**config.mk**
```make
export PLATFORM = ihp-sg13g2
export DESIGN_NAME = shift_add_multiplier_4_bit
export DESIGN_NICKNAME = d
export VERILOG_FILES = /design/src/rtl/shift_add_multiplier_4_bit.sv
export SDC_FILE = /design/constraint.sdc
export NUM_CORES = 1
export LEC_CHECK = 0
export ABC_AREA = 0
export BUFFER_PORTS_ARGS = -buffer_cell sg13g2_buf_4
export CORE_MARGIN = 20
export CORE_UTILIZATION = 30
export CTS_BUF_LIST = sg13g2_buf_8
export DETAILED_ROUTE_END_ITERATION = 10
export SLEW_MARGIN = 40
export SYNTH_ARGS = -nofsm -noshare
export SYNTH_HDL_FRONTEND = slang
export SYNTH_SLANG_ARGS = --single-unit
```
**constraint.sdc**
```tcl
create_clock -name CLK -period 2.7 [get_ports CLK]
set_clock_uncertainty 0.1 [all_clocks]
set_input_delay 0.135 -clock CLK [delete_from_list [all_inputs] [get_ports CLK]]
set_output_delay 0.135 -clock CLK [all_outputs]
set_load 0.01 [all_outputs]
```
**src/rtl/shift_add_multiplier_4_bit.sv**
```systemverilog
// 4x4 unsigned sequential shift-and-add multiplier.
// One 4-bit ripple adder is reused over four iterations. Each iteration adds
// the multiplicand into the upper half when the current multiplier bit is 1.
// The {P,Q} pair is then shifted right, with the adder carry entering at the top.

module ripple_addr_4_bit (
  input  logic [3:0] X,
  input  logic [3:0] Y,
  input  logic       C_in,
  output logic [3:0] Z,
  output logic       C_out
);
  logic [4:0] w_c;

  assign w_c[0] = C_in;

  for (genvar i = 0; i < 4; i++) begin : g_fa
    assign Z[i]     = X[i] ^ Y[i] ^ w_c[i];
    assign w_c[i+1] = (X[i] & Y[i]) | (w_c[i] & (X[i] ^ Y[i]));
  end

  assign C_out = w_c[4];
endmodule

module shift_add_multiplier_4_bit (
  input  logic       CLK,
  input  logic       RST,
  input  logic       start,
  input  logic [3:0] X,
  input  logic [3:0] Y,
  output logic [7:0] Z,
  output logic       busy,
  output logic       done
);
  typedef enum logic [1:0] {
    S_IDLE = 2'd0,
    S_CALC = 2'd1,
    S_DONE = 2'd2
  } state_t;

  state_t      r_state, w_next;
  logic [3:0]  r_a, r_p, r_q;
  logic [1:0]  r_cnt;
  logic [7:0]  r_z;
  logic [3:0]  w_addend, w_sum;
  logic        w_c;
  logic        w_last;

  // The addend is gated by the low multiplier bit, which is the bit being retired.
  assign w_addend = r_q[0] ? r_a : 4'b0000;
  assign w_last   = (r_cnt == 2'd3);

  ripple_addr_4_bit u_add (
    .X     (r_p),
    .Y     (w_addend),
    .C_in  (1'b0),
    .Z     (w_sum),
    .C_out (w_c)
  );

  // State register.
  always_ff @(posedge CLK or negedge RST) begin
    if (!RST) r_state <= S_IDLE;
    else      r_state <= w_next;
  end

  // Next-state logic. Start is only honoured in IDLE.
  always_comb begin
    w_next = r_state;
    case (r_state)
      S_IDLE:  if (start) w_next = S_CALC;
      S_CALC:  if (w_last) w_next = S_DONE;
      S_DONE:  w_next = S_IDLE;
      default: w_next = S_IDLE;
    endcase
  end

  // Operand capture and add-then-shift iteration.
  always_ff @(posedge CLK or negedge RST) begin
    if (!RST) begin
      r_a   <= 4'h0;
      r_p   <= 4'h0;
      r_q   <= 4'h0;
      r_cnt <= 2'd0;
    end else begin
      case (r_state)
        S_IDLE: if (start) begin
          r_a   <= X;
          r_q   <= Y;
          r_p   <= 4'h0;
          r_cnt <= 2'd0;
        end
        S_CALC: begin
          {r_p, r_q} <= {w_c, w_sum, r_q[3:1]};
          r_cnt      <= r_cnt + 2'd1;
        end
        default: ;
      endcase
    end
  end

  // The result register updates only on the final iteration, so it holds between operations.
  always_ff @(posedge CLK or negedge RST) begin
    if (!RST)                          r_z <= 8'h00;
    else if (r_state == S_CALC && w_last) r_z <= {w_c, w_sum, r_q[3:1]};
  end

  assign Z    = r_z;
  assign busy = (r_state == S_CALC);
  assign done = (r_state == S_DONE);
endmodule
```
; ---- Word-level counts from Yosys, hierarchy flattened
; Cells that the tools add are included.
; W data, S select, Z words.
[word_totals]
regBits = 24
input_bits = 11
output_inout_bits = 10
word_cells = 45
[op_classes]
n_addsub = 1
n_eq_ne = 5
n_mux = 10
n_bitwise = 17
n_reduce_logical = 6
[ops]
columns = cell, count
row1 = $pmux W4 S2, 2
row2 = $mux W4, 3
row3 = $pmux W2 S2, 2
row4 = $and A1 B1 Y1, 7
row5 = $xor A1 B1 Y1, 7
row6 = $mux W2, 3
row7 = $reduce_and A2 Y1, 3
row8 = $eq A2 B2 Y1 const B, 2
row9 = $or A1 B1 Y1, 3
row10 = $add A2 B1 Y2 const B, 1
row11 = $eq A2 B1 Y1 const B, 1
row12 = $logic_not A2 Y1, 1
row13 = $ne A2 B1 Y1 const B, 1
row14 = $ne A2 B2 Y1 const B, 1
row15 = $reduce_bool A2 Y1, 1
row16 = $logic_and A1 B1 Y1, 1

; ---- Logic depth before layout (Yosys ltp)
; Gate-level depths: netlist (run 1).
[logic_depth]
depth_word = 9
ltp_mapped = 8

; ---- Cells and area by module
; A second synthesis (run 1) with hierarchy kept.
[hier_totals]
cells_unflattened = 112
area_unflattened_um2 = 2117.0
[modules_own_cells]
columns = module, instances, cells_each, area_per_inst_um2, seq_area_each_um2
row1 = shift_add_multiplier_4_bit, 1, 90, 1875.7, 1175.7
row2 = ripple_addr_4_bit, 1, 22, 241.3, 0.0

; ---- Worst setup path after synthesis (run 1)
; OpenSTA, ideal clock, no wires.
[synth_timing]
kind = register to register
start = reg r_p[0]
end = reg r_z[6] (netlist: Z[6])
t_arrival_ns = 0.754
setup_slack_ns = 1.720
path_stages_with_launch = 6
n_path_buf = 0
synth_period_minus_slack_ns = 0.980
path_cell_list = dfrbpq_1 -> a21o_1 -> a221oi_1 -> nor4_1 -> o21ai_1 -> nand3_1
[synth_via]
elab_chain_len = 6
[synth_rtl]
columns = item, line_no
row1 = from (decl), 42  ; logic [3:0] r_a, r_p, r_q;
row2 = from (signal assigned), 94  ; {r_p, r_q} <= {w_c, w_sum, r_q[3:1]};
row3 = $and A1 B1 Y1 (2 in a row), 19  ; assign w_c[i+1] = (X[i] & Y[i]) | (w_c[i] & (X[i] ^ Y[i]));
row4 = $or A1 B1 Y1, 19
row5 = $and A1 B1 Y1, 19
row6 = $or A1 B1 Y1, 19
row7 = $xor A1 B1 Y1, 18  ; assign Z[i] = X[i] ^ Y[i] ^ w_c[i];
row8 = to (signal assigned), 105  ; else if (r_state == S_CALC && w_last) r_z <= {w_c, w_sum, r_q[3:1]};
row9 = to (decl), 44  ; logic [7:0] r_z;
; Every way passes these cells.
; A chain may end at the register's enable or synchronous reset.

; ---- Worst setup path after layout (run 1)
[layout_timing]
start = reg r_state[0]
end = reg r_z[6] (netlist: Z[6])
[layout_via]
elab_chain_len = 2
[layout_rtl]
columns = item, line_no
row1 = from (decl), 41  ; state_t r_state, w_next;
row2 = from (signal assigned), 64  ; else r_state <= w_next;
row3 = $eq A2 B1 Y1, 105
row4 = $logic_and A1 B1 Y1, 105
; Every way passes these cells.

==> qor.csv, run 1 <==
metric,value,unit
maxCapViolations,0,
setup_viol,0,
die_w,125,µm
clockRootBuffer,buf_8,
finalCriticalPeriod,1.30,ns
coreArea,0.00671,mm²
clk_pin_slew_worst_paths,0.03,ns
endpoint_kind,flop,
io_buffers,20,
io_pins,21,
ctsResizeCount,0,
grt_max_degree,9,
dp_cells,146,
ys_ff_latch,24,
n_antenna_cell,0,
slew_viol_final,0,
cts_hold_buf,0,
hold_violations,0,
p_leak,273,nW
final_common_cell,dfrbpq_1,
n_tap_cell,0,
fin_setup_tns,0,ns
path_cells,buf_1 -> nand2_2 -> inv_2 -> nand3_1 -> inv_1 -> nand4_1 -> nand3_1,
grt_pass1_vias,1026,
pwr_density_cell,546,mW/mm²
hold_class,in -> reg,
final_antenna_net_count,0,
synth_cell_types,26,
vias_per_cell,6.48,
drtPass1Iterations,3,
crit_buf_inv,3,
globalplace.congestion,0.517,
drtIter0Drc,34,
slew_headroom,87.9,%
yosys_warnings,1,
status,"complete, no violations",
cp-startpoint,r_state[0],
reg2reg_from,r_state[0],
synth_compound_area_share,14.8,%
clkLatencyLatePin,0.14,ns
cts_sinks,24,
grt_usage,3.61,%
rows,21,
drive_gt1_share,18.5,%
crit_family,simple AND/OR/NAND/NOR gates,
drc_errors,0,
reg2regPathDepth,7,
cpPeakStageDelay,0.23,ns
tightest_slew,0.303,ns
drv_fanout,0,
initial_utilization,32.1,%
whs_endpoint,r_a[3],
critPathKind,reg -> reg,
fin_nets,164,
rr_endpoint,Z[6],
antenna_found_initial,0,
die_h,125,µm
cts_buffers,5,
netlist_instances,124,
dieArea,0.0156,mm²
synth-simple-area-share,17.8,%
wl_per_cell,26.3,µm
seq_area_frac_synth,54.6,%
clockBufferDepth,2,
synth_comb_area_leader,simple AND/OR/NAND/NOR gates,
area_growth,18.9,%
grt_pass1_wl,6.27,mm
rsz0062_at_grt,false,
final_cell_mix,"24 x dfrbpq_1, 20 x nand2_1, 20 x buf_4",
min_path_cells,3,
fin_crit_sh,48.0,%
peakVddDrop,2990,µV
num_vias,978,
worstSetupStartpointType,flop,
synth-xor-area-share,2.69,%
dp_hpwl,3.16,mm
min_from,X[3],
arrival,1.22,ns
hold_ws,0.0607,ns
synth.avg_cell_area,17.4,µm²
clock.fmax,772,MHz
cp_max_fo,6,
fin_cells,151,
synth_area,0.00216,mm²
cpMaxStageDelayCell,dfrbpq_1,
cts_setup_buffers,0,
cp_common_cell,nand3_1,
cts_tree,done,
crit_required,2.62,ns
regToRegSetupSlack,1.40,ns
synth_mux_area_share,5.89,%
htree_levels,2,
synth_nets,135,
grt-ovfl-total,0,
routed_wl,3.97,mm
## per-layer routing
metal / vias to the layer above / part of all wire [%] / wire, µm / GRT usage [%]
Metal5: - / 0 / 0 / 0
Metal4: 0 / 2.7 / 107 / 0.331
Metal3: 14 / 45 / 1800 / 5.74
Metal2: 452 / 52 / 2060 / 8.79
Metal1: 512 / - / - / -
## stage by stage
stage	instance area (µm²)	total power, mW	utilization (%)	worst slack, ns
final	2560	1.40	38.2	1.40
after global routing	2560	1.47	38.2	1.32
after CTS	2560	1.40	38.2	1.42
after detailed placement	2440	1.18	36.4	1.43
after global placement	2440	1.17	36.4	1.47
after floorplan	2160	1.03	-	1.72
## Yosys cell counts
cell type  count  area share [%]
a21o_1         3             1.8
a21oi_1        2            0.84
a221oi_1       1            0.67
a22oi_1        7             3.5
and2_1         3             1.3
and3_1         1            0.59
buf_1          1            0.34
buf_2          1            0.42
buf_4          2             1.3
dfrbpq_1      24              55
inv_1          5             1.3
inv_2          1            0.34
inv_4          1            0.51
mux2_1         7             5.9
nand2_1       20             6.7
nand2_2        1            0.51
nand3_1        5             2.1
nand4_1        3             1.5
nor2_1         7             2.4
nor2b_1        2            0.84
nor4_1         1            0.51
o21ai_1       19             8.0
or2_1          2            0.84
or3_1          1            0.59
xnor2_1        2             1.3
xor2_1         2             1.3
## sequential cells by signal, indices dropped and copies added (netlist names)
| register | cells |
|---|---|
| r_p | 4 |
| Z | 8 |
| r_q | 4 |
| r_state | 2 |
| r_cnt | 2 |
| r_a | 4 |
## final cells by class
| type | instances | area (µm²) |
|---|---|---|
| fillers | 426 | 4140 |
| flip-flops and latches | 24 | 1180 |
| multi-input cells | 89 | 889 |
| repair buffers | 26 | 334 |
| clock buffers | 5 | 118 |
| inverters | 7 | 45.4 |
## worst max-delay path by stage
stage	to	slack, ns	cells past startpoint
floorplan	Z[6]	1.72	5
global placement	Z[6]	1.47	7
detailed placement	Z[2]	1.43	6
CTS	Z[2]	1.42	6
global route	Z[6]	1.32	7
finish	Z[6]	1.40	7
## tightest hold or removal path: cells and delay by family
kind                   cells  cell delay [ns]
buffers and inverters      1             0.06
AO/OA/AOI/OAI              1             0.04
AND/OR/NAND/NOR            1             0.03
## kinds of logic (layout without fill, tap and decap cells)
family	Yosys count	in the layout
AO/OA/AOI/OAI	32	32
multiplexers	7	7
XOR/XNOR	4	4
buffers and inverters	11	38
AND/OR/NAND/NOR	46	46
flip-flops	24	24
## power breakdown
part / internal (mW) / switching (mW) / total, mW
Sequential: 0.683 / 0.0978 / 0.781
Combinational: 0.190 / 0.208 / 0.397
Clock: 0.137 / 0.0850 / 0.222
Note: power is estimated with default switching activity, not from simulation.
==> run 2: changes to the inputs <==
--- a/config.mk
+++ b/config.mk
@@ -5,7 +5,7 @@
 export SDC_FILE = /design/constraint.sdc
 export NUM_CORES = 1
 export LEC_CHECK = 0
-export ABC_AREA = 0
+export ABC_AREA = 1
 export BUFFER_PORTS_ARGS = -buffer_cell sg13g2_buf_4
 export CORE_MARGIN = 20
 export CORE_UTILIZATION = 30
==> constraint.sdc (replaced) <==
create_clock -name CLK -period 1 [get_ports CLK]
set_clock_uncertainty 0.1 [all_clocks]
set_input_delay 0.05 -clock CLK [delete_from_list [all_inputs] [get_ports CLK]]
set_output_delay 0.05 -clock CLK [all_outputs]
set_load 0.01 [all_outputs]
==> run 2 against run 1 <==
- the run now ends with negative setup slack unresolved
- sequential share of layout area decreased by 2.0 points
- non-clock buffer count increased by 20
- combinational power rose to 3.5 times the previous value
- core utilization is 5.4 points higher
- clock power increased to 2.8 times the previous value
- flip-flop and latch count stayed put
- critical path depth increased by 1
- first-iteration DRC count grew 12%
- synthesized area decreased by 6.6%
- critical path type unchanged
- critical endpoint is now r_p[3]
==> qor.csv, run 2 <==
metric,value,unit,change
slew_headroom,90.9,%,was 87.9%
gr-usage-metal3,5.96,%,was 5.74%
synth_mux_area_share,5.41,%,was 5.89%
fin_ws,-0.00281,ns,was 1.40 ns
hold_class,in -> reg,,unchanged
yosysMostFrequentCell,dfrbpq_1,,unchanged
vias_per_cell,5.52,,was 6.48
switching_share,26.8,%,was 27.9%
dp_cells,145,,was 146
critPathKind,reg -> reg,,unchanged
antenna_found_initial,0,,unchanged
synth_comb_area_leader,simple AND/OR/NAND/NOR gates,,unchanged
final_common_cell,dfrbpq_1,,unchanged
clockBufferDepth,2,,unchanged
die_w,122,µm,was 125 µm
pwr_density_cell,1530,mW/mm²,was 546 mW/mm²
initial_utilization,32.6,%,was 32.1%
hold_violations,0,,unchanged
fin_cells,162,,was 151
cts_buffers,5,,unchanged
grt_use_metal4,0,%,was 0.331%
yosys_warnings,1,,unchanged
clockRootBuffer,buf_8,,unchanged
peakVddDrop,10400,µV,was 2990 µV
finalCriticalPeriod,1.00,ns,was 1.30 ns
endpoint_kind,flop,,unchanged
violations,negative setup slack,,
fin_crit_sh,100,%,was 48.0%
rsz0062_at_grt,true,,was false
dr_wl_metal4,98,µm,was 107 µm
fin_nets,172,,was 164
setup_viol,1,,was 0
combPwrFrac,33.4,%,was 28.4%
synth_common_cells,"24 x dfrbpq_1, 15 x nand2_1, 10 x o21ai_1, 9 x inv_1, 8 x nand2_2",,"was 24 x dfrbpq_1, 20 x nand2_1, 19 x o21ai_1"
pwr-share-clk,15.1,%,was 15.8%
grt-ovfl-total,0,,unchanged
drc_errors,0,,unchanged
seq_area_frac_synth,58.4,%,was 54.6%
post-synth-top-area-fraction,58.4,%,was 54.6%
n_tap_cell,0,,unchanged
power_frac_seq,51.5,%,was 55.8%
io_buffers,20,,unchanged
maxCapViolations,0,,unchanged
p_int,3.01,mW,was 1.01 mW
die_h,122,µm,was 125 µm
cts_sinks,24,,unchanged
drtPass1Iterations,4,,was 3
htree_levels,2,,unchanged
slew_viol_final,0,,unchanged
switchingPower,1.10,mW,was 390 µW
largest_reg_flops,8,,unchanged
p_leak,235,nW,was 273 nW
netlist_instances,110,,was 124
num_vias,894,,was 978
cp_max_fo,6,,unchanged
grt_pass1_vias,979,,was 1026
drtIter0Drc,38,,was 34
arrival,0.93,ns,was 1.22 ns
clkLatencyLatePin,0.14,ns,about the same
min_from,Y[2],,was X[3]
hold_ws,0.0119,ns,was 0.0607 ns
synth-xor-area-share,2.16,%,was 2.69%
drv_fanout,0,,unchanged
ys_ff_latch,24,,unchanged
io_pins,21,,unchanged
grt_usage,3.66,%,was 3.61%
yosysTopAreaCell,dfrbpq_1,,unchanged
final_antenna_net_count,0,,unchanged
dp_hpwl,2.80,mm,was 3.16 mm
synth-simple-area-share,19.8,%,was 17.8%
reg2reg_from,r_q[0],,was r_state[0]
synth_flop_cell,dfrbpq_1,,unchanged
synth_compound_area_share,9.10,%,was 14.8%
fin_area,0.00269,mm²,was 0.00256 mm²
busiest_layer,Metal2,,unchanged
routed_wl,3.58,mm,was 3.97 mm
crit_required,0.93,ns,was 2.62 ns
globalplace.congestion,0.500,,was 0.517
grt_use_metal2,9.04,%,was 8.79%
worstSetupStartpointType,flop,,unchanged
placed_area,0.00243,mm²,was 0.00244 mm²
cts_tree,done,,unchanged
grt_pass1_wl,5.82,mm,was 6.27 mm
rows,20,,was 21
synth_cell_types,22,,was 26
tightest_slew,0.229,ns,was 0.303 ns
cp-startpoint,r_q[0],,was r_state[0]
final_cell_mix,"22 x dfrbpq_1, 20 x buf_4, 15 x nand2_1",,"was 24 x dfrbpq_1, 20 x nand2_1, 20 x buf_4"
synth.area.top_cells,"dfrbpq_1 58%, nand2_1 5.4%, mux2_1 5.4%, o21ai_1 4.5%, nand2_2 4.3%",,"was dfrbpq_1 55%, o21ai_1 8.0%, nand2_1 6.7%, mux2_1 5.9%, a22oi_1 3.5%"
synth.avg_cell_area,18.3,µm²,was 17.4 µm²
dieArea,0.0149,mm²,was 0.0156 mm²
synth_nets,121,,was 135
utilization,43.6,%,was 38.2%
coreArea,0.00617,mm²,was 0.00671 mm²
wl_metal2,1.92,mm,was 2.06 mm
wl_per_cell,22.1,µm,was 26.3 µm
synth_area,0.00201,mm²,was 0.00216 mm²
area_growth,33.4,%,was 18.9%
wl_metal3,1.56,mm,was 1.80 mm
clk_pin_slew_worst_paths,0.03,ns,about the same
status,"finished, violations left",,"was complete, no violations"
clock.fmax,997,MHz,was 772 MHz
grt_max_degree,9,,unchanged
n_antenna_cell,0,,unchanged
drive_gt1_share,29.6,%,was 18.5%
## run 2: cell count changes after synthesis, moves of 4 or more
cell / before / now
o21ai_1: 19 / 10
nand2_2: 1 / 8
a22oi_1: 7 / 1
nand2_1: 20 / 15
a21oi_1: 2 / 6
inv_1: 5 / 9
## run 2: worst paths after layout
check,cells after the start,end,slack [ns]
max,8,r_p[3],-0.003
min,3,r_q[2],0.01
max reg2reg,8,r_p[3],-0.003
min reg2reg,2,Z[5],0.19
max in group asynchronous,3,Z[4],0.14
min in group asynchronous,2,r_p[0],0.37
## run 2: timing repair
action	CTS	global route
setup endpoints to repair	4	11
setup buffers	0	4
resized for setup	2	1
cloned	0	0
hold buffers	5	0
endpoints found under the hold margin	6	0
pin swaps	1	4
## run 2: power by group through the flow
| stage | clock network (mW) | registers [mW] | logic (mW) |
|---|---|---|---|
| floorplan | 0 | 2.11 | 0.797 |
| global placement | 0 | 2.11 | 1.32 |
| detailed placement | 0 | 2.12 | 1.35 |
| CTS | 0.633 | 2.12 | 1.37 |
| global route | 0.668 | 2.16 | 1.55 |
| finish | 0.621 | 2.12 | 1.37 |
## run 2: kinds of logic after synthesis
kind of cell,Yosys count
compound gates,19
mux,6
simple gates,45
flops,24
buf+inv,13
xor+xnor,3
## run 2: worst max-delay path: stages (launching register included)
cell and delay [ns]:
dfrbpq_2 0.21, nand3_1 0.11, o21ai_1 0.15, nand2_2 0.08, nand2_2 0.04, nand2_2 0.06
nand2_2 0.05, nand2_2 0.05, nand2_2 0.03
## run 2: per-layer routing
layer | part of all wire, % | vias to the layer above
Metal1 | - | 487
Metal2 | 54 | 388
Metal3 | 44 | 19
Metal4 | 2.7 | 0
Metal5 | 0 | -
## run 2: layout make-up
cell class                      instances  area (µm²)
Multi-Input combinational cell         73         735
Inverter                               11        72.6
Clock inverter                          3        16.3
Timing Repair Buffer                   46         566
Fill cell                             386        3480
Sequential cell                        24        1180
Clock buffer                            5         118
## run 2: stage by stage
step / total power, mW / setup TNS [ns] / setup slack (ns)
after floorplan: 2.91 / -0.146 / -0.0368
after global placement: 3.43 / 0 / 0.0169
after detailed placement: 3.48 / -0.0570 / -0.0291
after CTS: 4.12 / 0 / 0.00648
after global routing: 4.37 / -0.526 / -0.104
final: 4.12 / -0.00281 / -0.00281
==> run 3: changes to the inputs <==
--- a/config.mk
+++ b/config.mk
@@ -5,13 +5,11 @@
 export SDC_FILE = /design/constraint.sdc
 export NUM_CORES = 1
 export LEC_CHECK = 0
-export ABC_AREA = 1
 export BUFFER_PORTS_ARGS = -buffer_cell sg13g2_buf_4
 export CORE_MARGIN = 20
 export CORE_UTILIZATION = 30
 export CTS_BUF_LIST = sg13g2_buf_8
 export DETAILED_ROUTE_END_ITERATION = 10
-export SLEW_MARGIN = 40
 export SYNTH_ARGS = -nofsm -noshare
 export SYNTH_HDL_FRONTEND = slang
 export SYNTH_SLANG_ARGS = --single-unit
==> run 3 against run 2 <==
- the flow still finishes with violations (negative setup slack)
- critical path depth fell by 2
- non-clock buffer count grew 9
- global-route usage increased by 0.14 points
- via count grew 14%
==> qor.csv, run 3 (synthesized netlist as in run 1, its figures left out) <==
metric,value,unit,change
clock.fmax,938,MHz,was 997 MHz
placed_area,0.00257,mm²,was 0.00243 mm²
dp_cells,163,,was 145
rows,21,,was 20
switchingPower,1.09,mW,was 1.10 mW
arrival,0.98,ns,was 0.93 ns
grt-ovfl-total,0,,unchanged
grt_max_degree,9,,unchanged
pwr-share-clk,14.8,%,was 15.1%
drv_fanout,0,,unchanged
vias_per_cell,5.67,,was 5.52
tightest_slew,0.223,ns,was 0.229 ns
rr_endpoint,Z[5],,was r_p[3]
dieArea,0.0156,mm²,was 0.0149 mm²
cpPeakStageDelay,0.20,ns,was 0.21 ns
utilization,42.1,%,was 43.6%
cts_tree,done,,unchanged
largest_reg_flops,8,,unchanged
hold_violations,0,,unchanged
drive_gt1_share,21.7,%,was 29.6%
combPwrFrac,32.7,%,was 33.4%
p_int,2.89,mW,was 3.01 mW
htree_levels,2,,unchanged
num_vias,1021,,was 894
die_w,125,µm,was 122 µm
switching_share,27.3,%,was 26.8%
clk_pin_slew_worst_paths,0.03,ns,about the same
drc_errors,0,,unchanged
setup_viol,6,,was 1
grt_usage,3.81,%,was 3.66%
multi_input_area,889,µm²,was 735 µm²
reg2reg_from,r_p[1],,was r_q[0]
min_from,X[2],,was Y[2]
grt_pass1_vias,1049,,was 979
fin_crit_sh,107,%,was 100%
antenna_found_initial,0,,unchanged
clkLatencyLatePin,0.14,ns,about the same
status,"finished, violations left",,unchanged
io_pins,21,,unchanged
cts_buffers,5,,unchanged
nFillCells,417,,was 386
fin_nets,193,,was 172
drtIter0Drc,34,,was 38
dp_hpwl,3.22,mm,was 2.80 mm
drtPass1Iterations,4,,unchanged
cpMaxStageDelayCell,dfrbpq_2,,unchanged
critPathKind,reg -> reg,,unchanged
hold_class,in -> reg,,unchanged
cp-startpoint,r_p[1],,was r_q[0]
die_h,125,µm,was 122 µm
power_frac_seq,52.4,%,was 51.5%
p_leak,259,nW,was 235 nW
rsz0062_at_grt,true,,unchanged
final_antenna_net_count,0,,unchanged
final_cell_mix,"28 x buf_1, 21 x buf_4, 20 x nand2_1",,"was 22 x dfrbpq_1, 20 x buf_4, 15 x nand2_1"
peakVddDrop,10500,µV,was 10400 µV
endpoint_kind,flop,,unchanged
final_common_cell,buf_1,,was dfrbpq_1
clockBufferDepth,2,,unchanged
fin_cells,180,,was 162
fin_area,0.00283,mm²,was 0.00269 mm²
initial_utilization,32.1,%,was 32.6%
whs_endpoint,r_a[2],,was r_q[2]
grt_pass1_wl,6.54,mm,was 5.82 mm
clockRootBuffer,buf_8,,unchanged
path_cells,a22oi_1 -> buf_1 -> or3_1 -> a21o_1 -> xor2_1 -> o21ai_1,,was nand3_1 -> o21ai_1 -> nand2_2 -> nand2_2 -> nand2_2 -> nand2_2 -> nand2_2 -> nand2_2
coreArea,0.00671,mm²,was 0.00617 mm²
area_growth,31.1,%,was 33.4%
fin_ws,-0.0662,ns,was -0.00281 ns
violations,negative setup slack,,unchanged
regToRegSetupSlack,-0.07,ns,was -0.003 ns
crit_required,0.91,ns,was 0.93 ns
io_buffers,20,,unchanged
cts_sinks,24,,unchanged
reg2regPathDepth,6,,was 8
finalCriticalPeriod,1.07,ns,was 1.00 ns
hold_ws,0.00335,ns,was 0.0119 ns
pwr_density_cell,1410,mW/mm²,was 1530 mW/mm²
routed_wl,4.12,mm,was 3.58 mm
n_tap_cell,0,,unchanged
regArea,0.00119,mm²,was 0.00118 mm²
slew_viol_final,0,,unchanged
worstSetupStartpointType,flop,,unchanged
maxCapViolations,0,,unchanged
min_path_cells,2,,was 3
slew_headroom,91.1,%,was 90.9%
cp_max_fo,4,,was 6
wl_per_cell,22.9,µm,was 22.1 µm
n_antenna_cell,0,,unchanged
globalplace.congestion,0.484,,was 0.500
[run 3: cell count changes in the layout (fill, tap and decap cells not counted), moves of 3 or more]
cell / delta
nand2_2: -7
buf_1: +14
nand2_1: +5
o21ai_1: +9
nand4_1: +3
dfrbpq_1: -4
inv_1: -7
nor3_1: -3
dfrbpq_2: +4
a22oi_1: +6
a21oi_1: -4
and2_1: +3
[run 3: how the worst max path moves through the flow]
stage	to	slack, ns
floorplan	Z[6]	0.02
global placement	Z[6]	-0.03
detailed placement	Z[6]	-0.08
CTS	r_p[3]	-0.05
global route	r_p[3]	-0.12
finish	Z[5]	-0.07
[run 3: cell type report]
cell class                 instances  share of cell area [%]
sequential                        24                    42.0
multi-input combinational         89                    31.5
timing repair buffer              55                    20.7
clock buffer                       5                    4.17
inverter                           7                    1.67
[run 3: power groups by stage]
stage | clock network (mW) | registers, mW | logic, mW
2_1_floorplan | 0 | 2.06 | 0.719
3_3_place_gp | 0 | 2.06 | 1.20
3_5_place_dp | 0 | 2.08 | 1.23
4_1_cts | 0.604 | 2.08 | 1.26
5_1_grt | 0.634 | 2.13 | 1.45
6_report | 0.591 | 2.09 | 1.30
[run 3: through the flow]
step / setup slack, ns / power [mW] / TNS (ns)
final: -0.0662 / 3.98 / -0.281
after global routing: -0.123 / 4.21 / -0.906
after CTS: -0.0516 / 3.94 / -0.199
after detailed placement: -0.0810 / 3.31 / -0.226
after global placement: -0.0290 / 3.27 / -0.0514
after floorplan: 0.0199 / 2.78 / 0
[run 3: worst max-delay path: cells and delay by family, from the launching register on]
family / cells / cell delay (ns)
xor gates and xnor gates: 1 / 0.11
AOI/OAI and AO/OA: 3 / 0.29
DFF: 1 / 0.20
buffers and inverters: 1 / 0.10
and+or+nand+nor: 1 / 0.13
[run 3: per-layer routing]
layer / track usage (%) / wire, µm
Metal3: 5.94 / 1770
Metal5: 0 / 0
Metal2: 9.51 / 2250
Metal4: 0.241 / 108
[run 3: timing repair]
item,CTS,global route
setup buffers,3,6
endpoints found under the setup margin,7,14
endpoints found under the hold margin,3,0
resized for setup,3,5
pin swaps,6,6
hold buffers,3,0
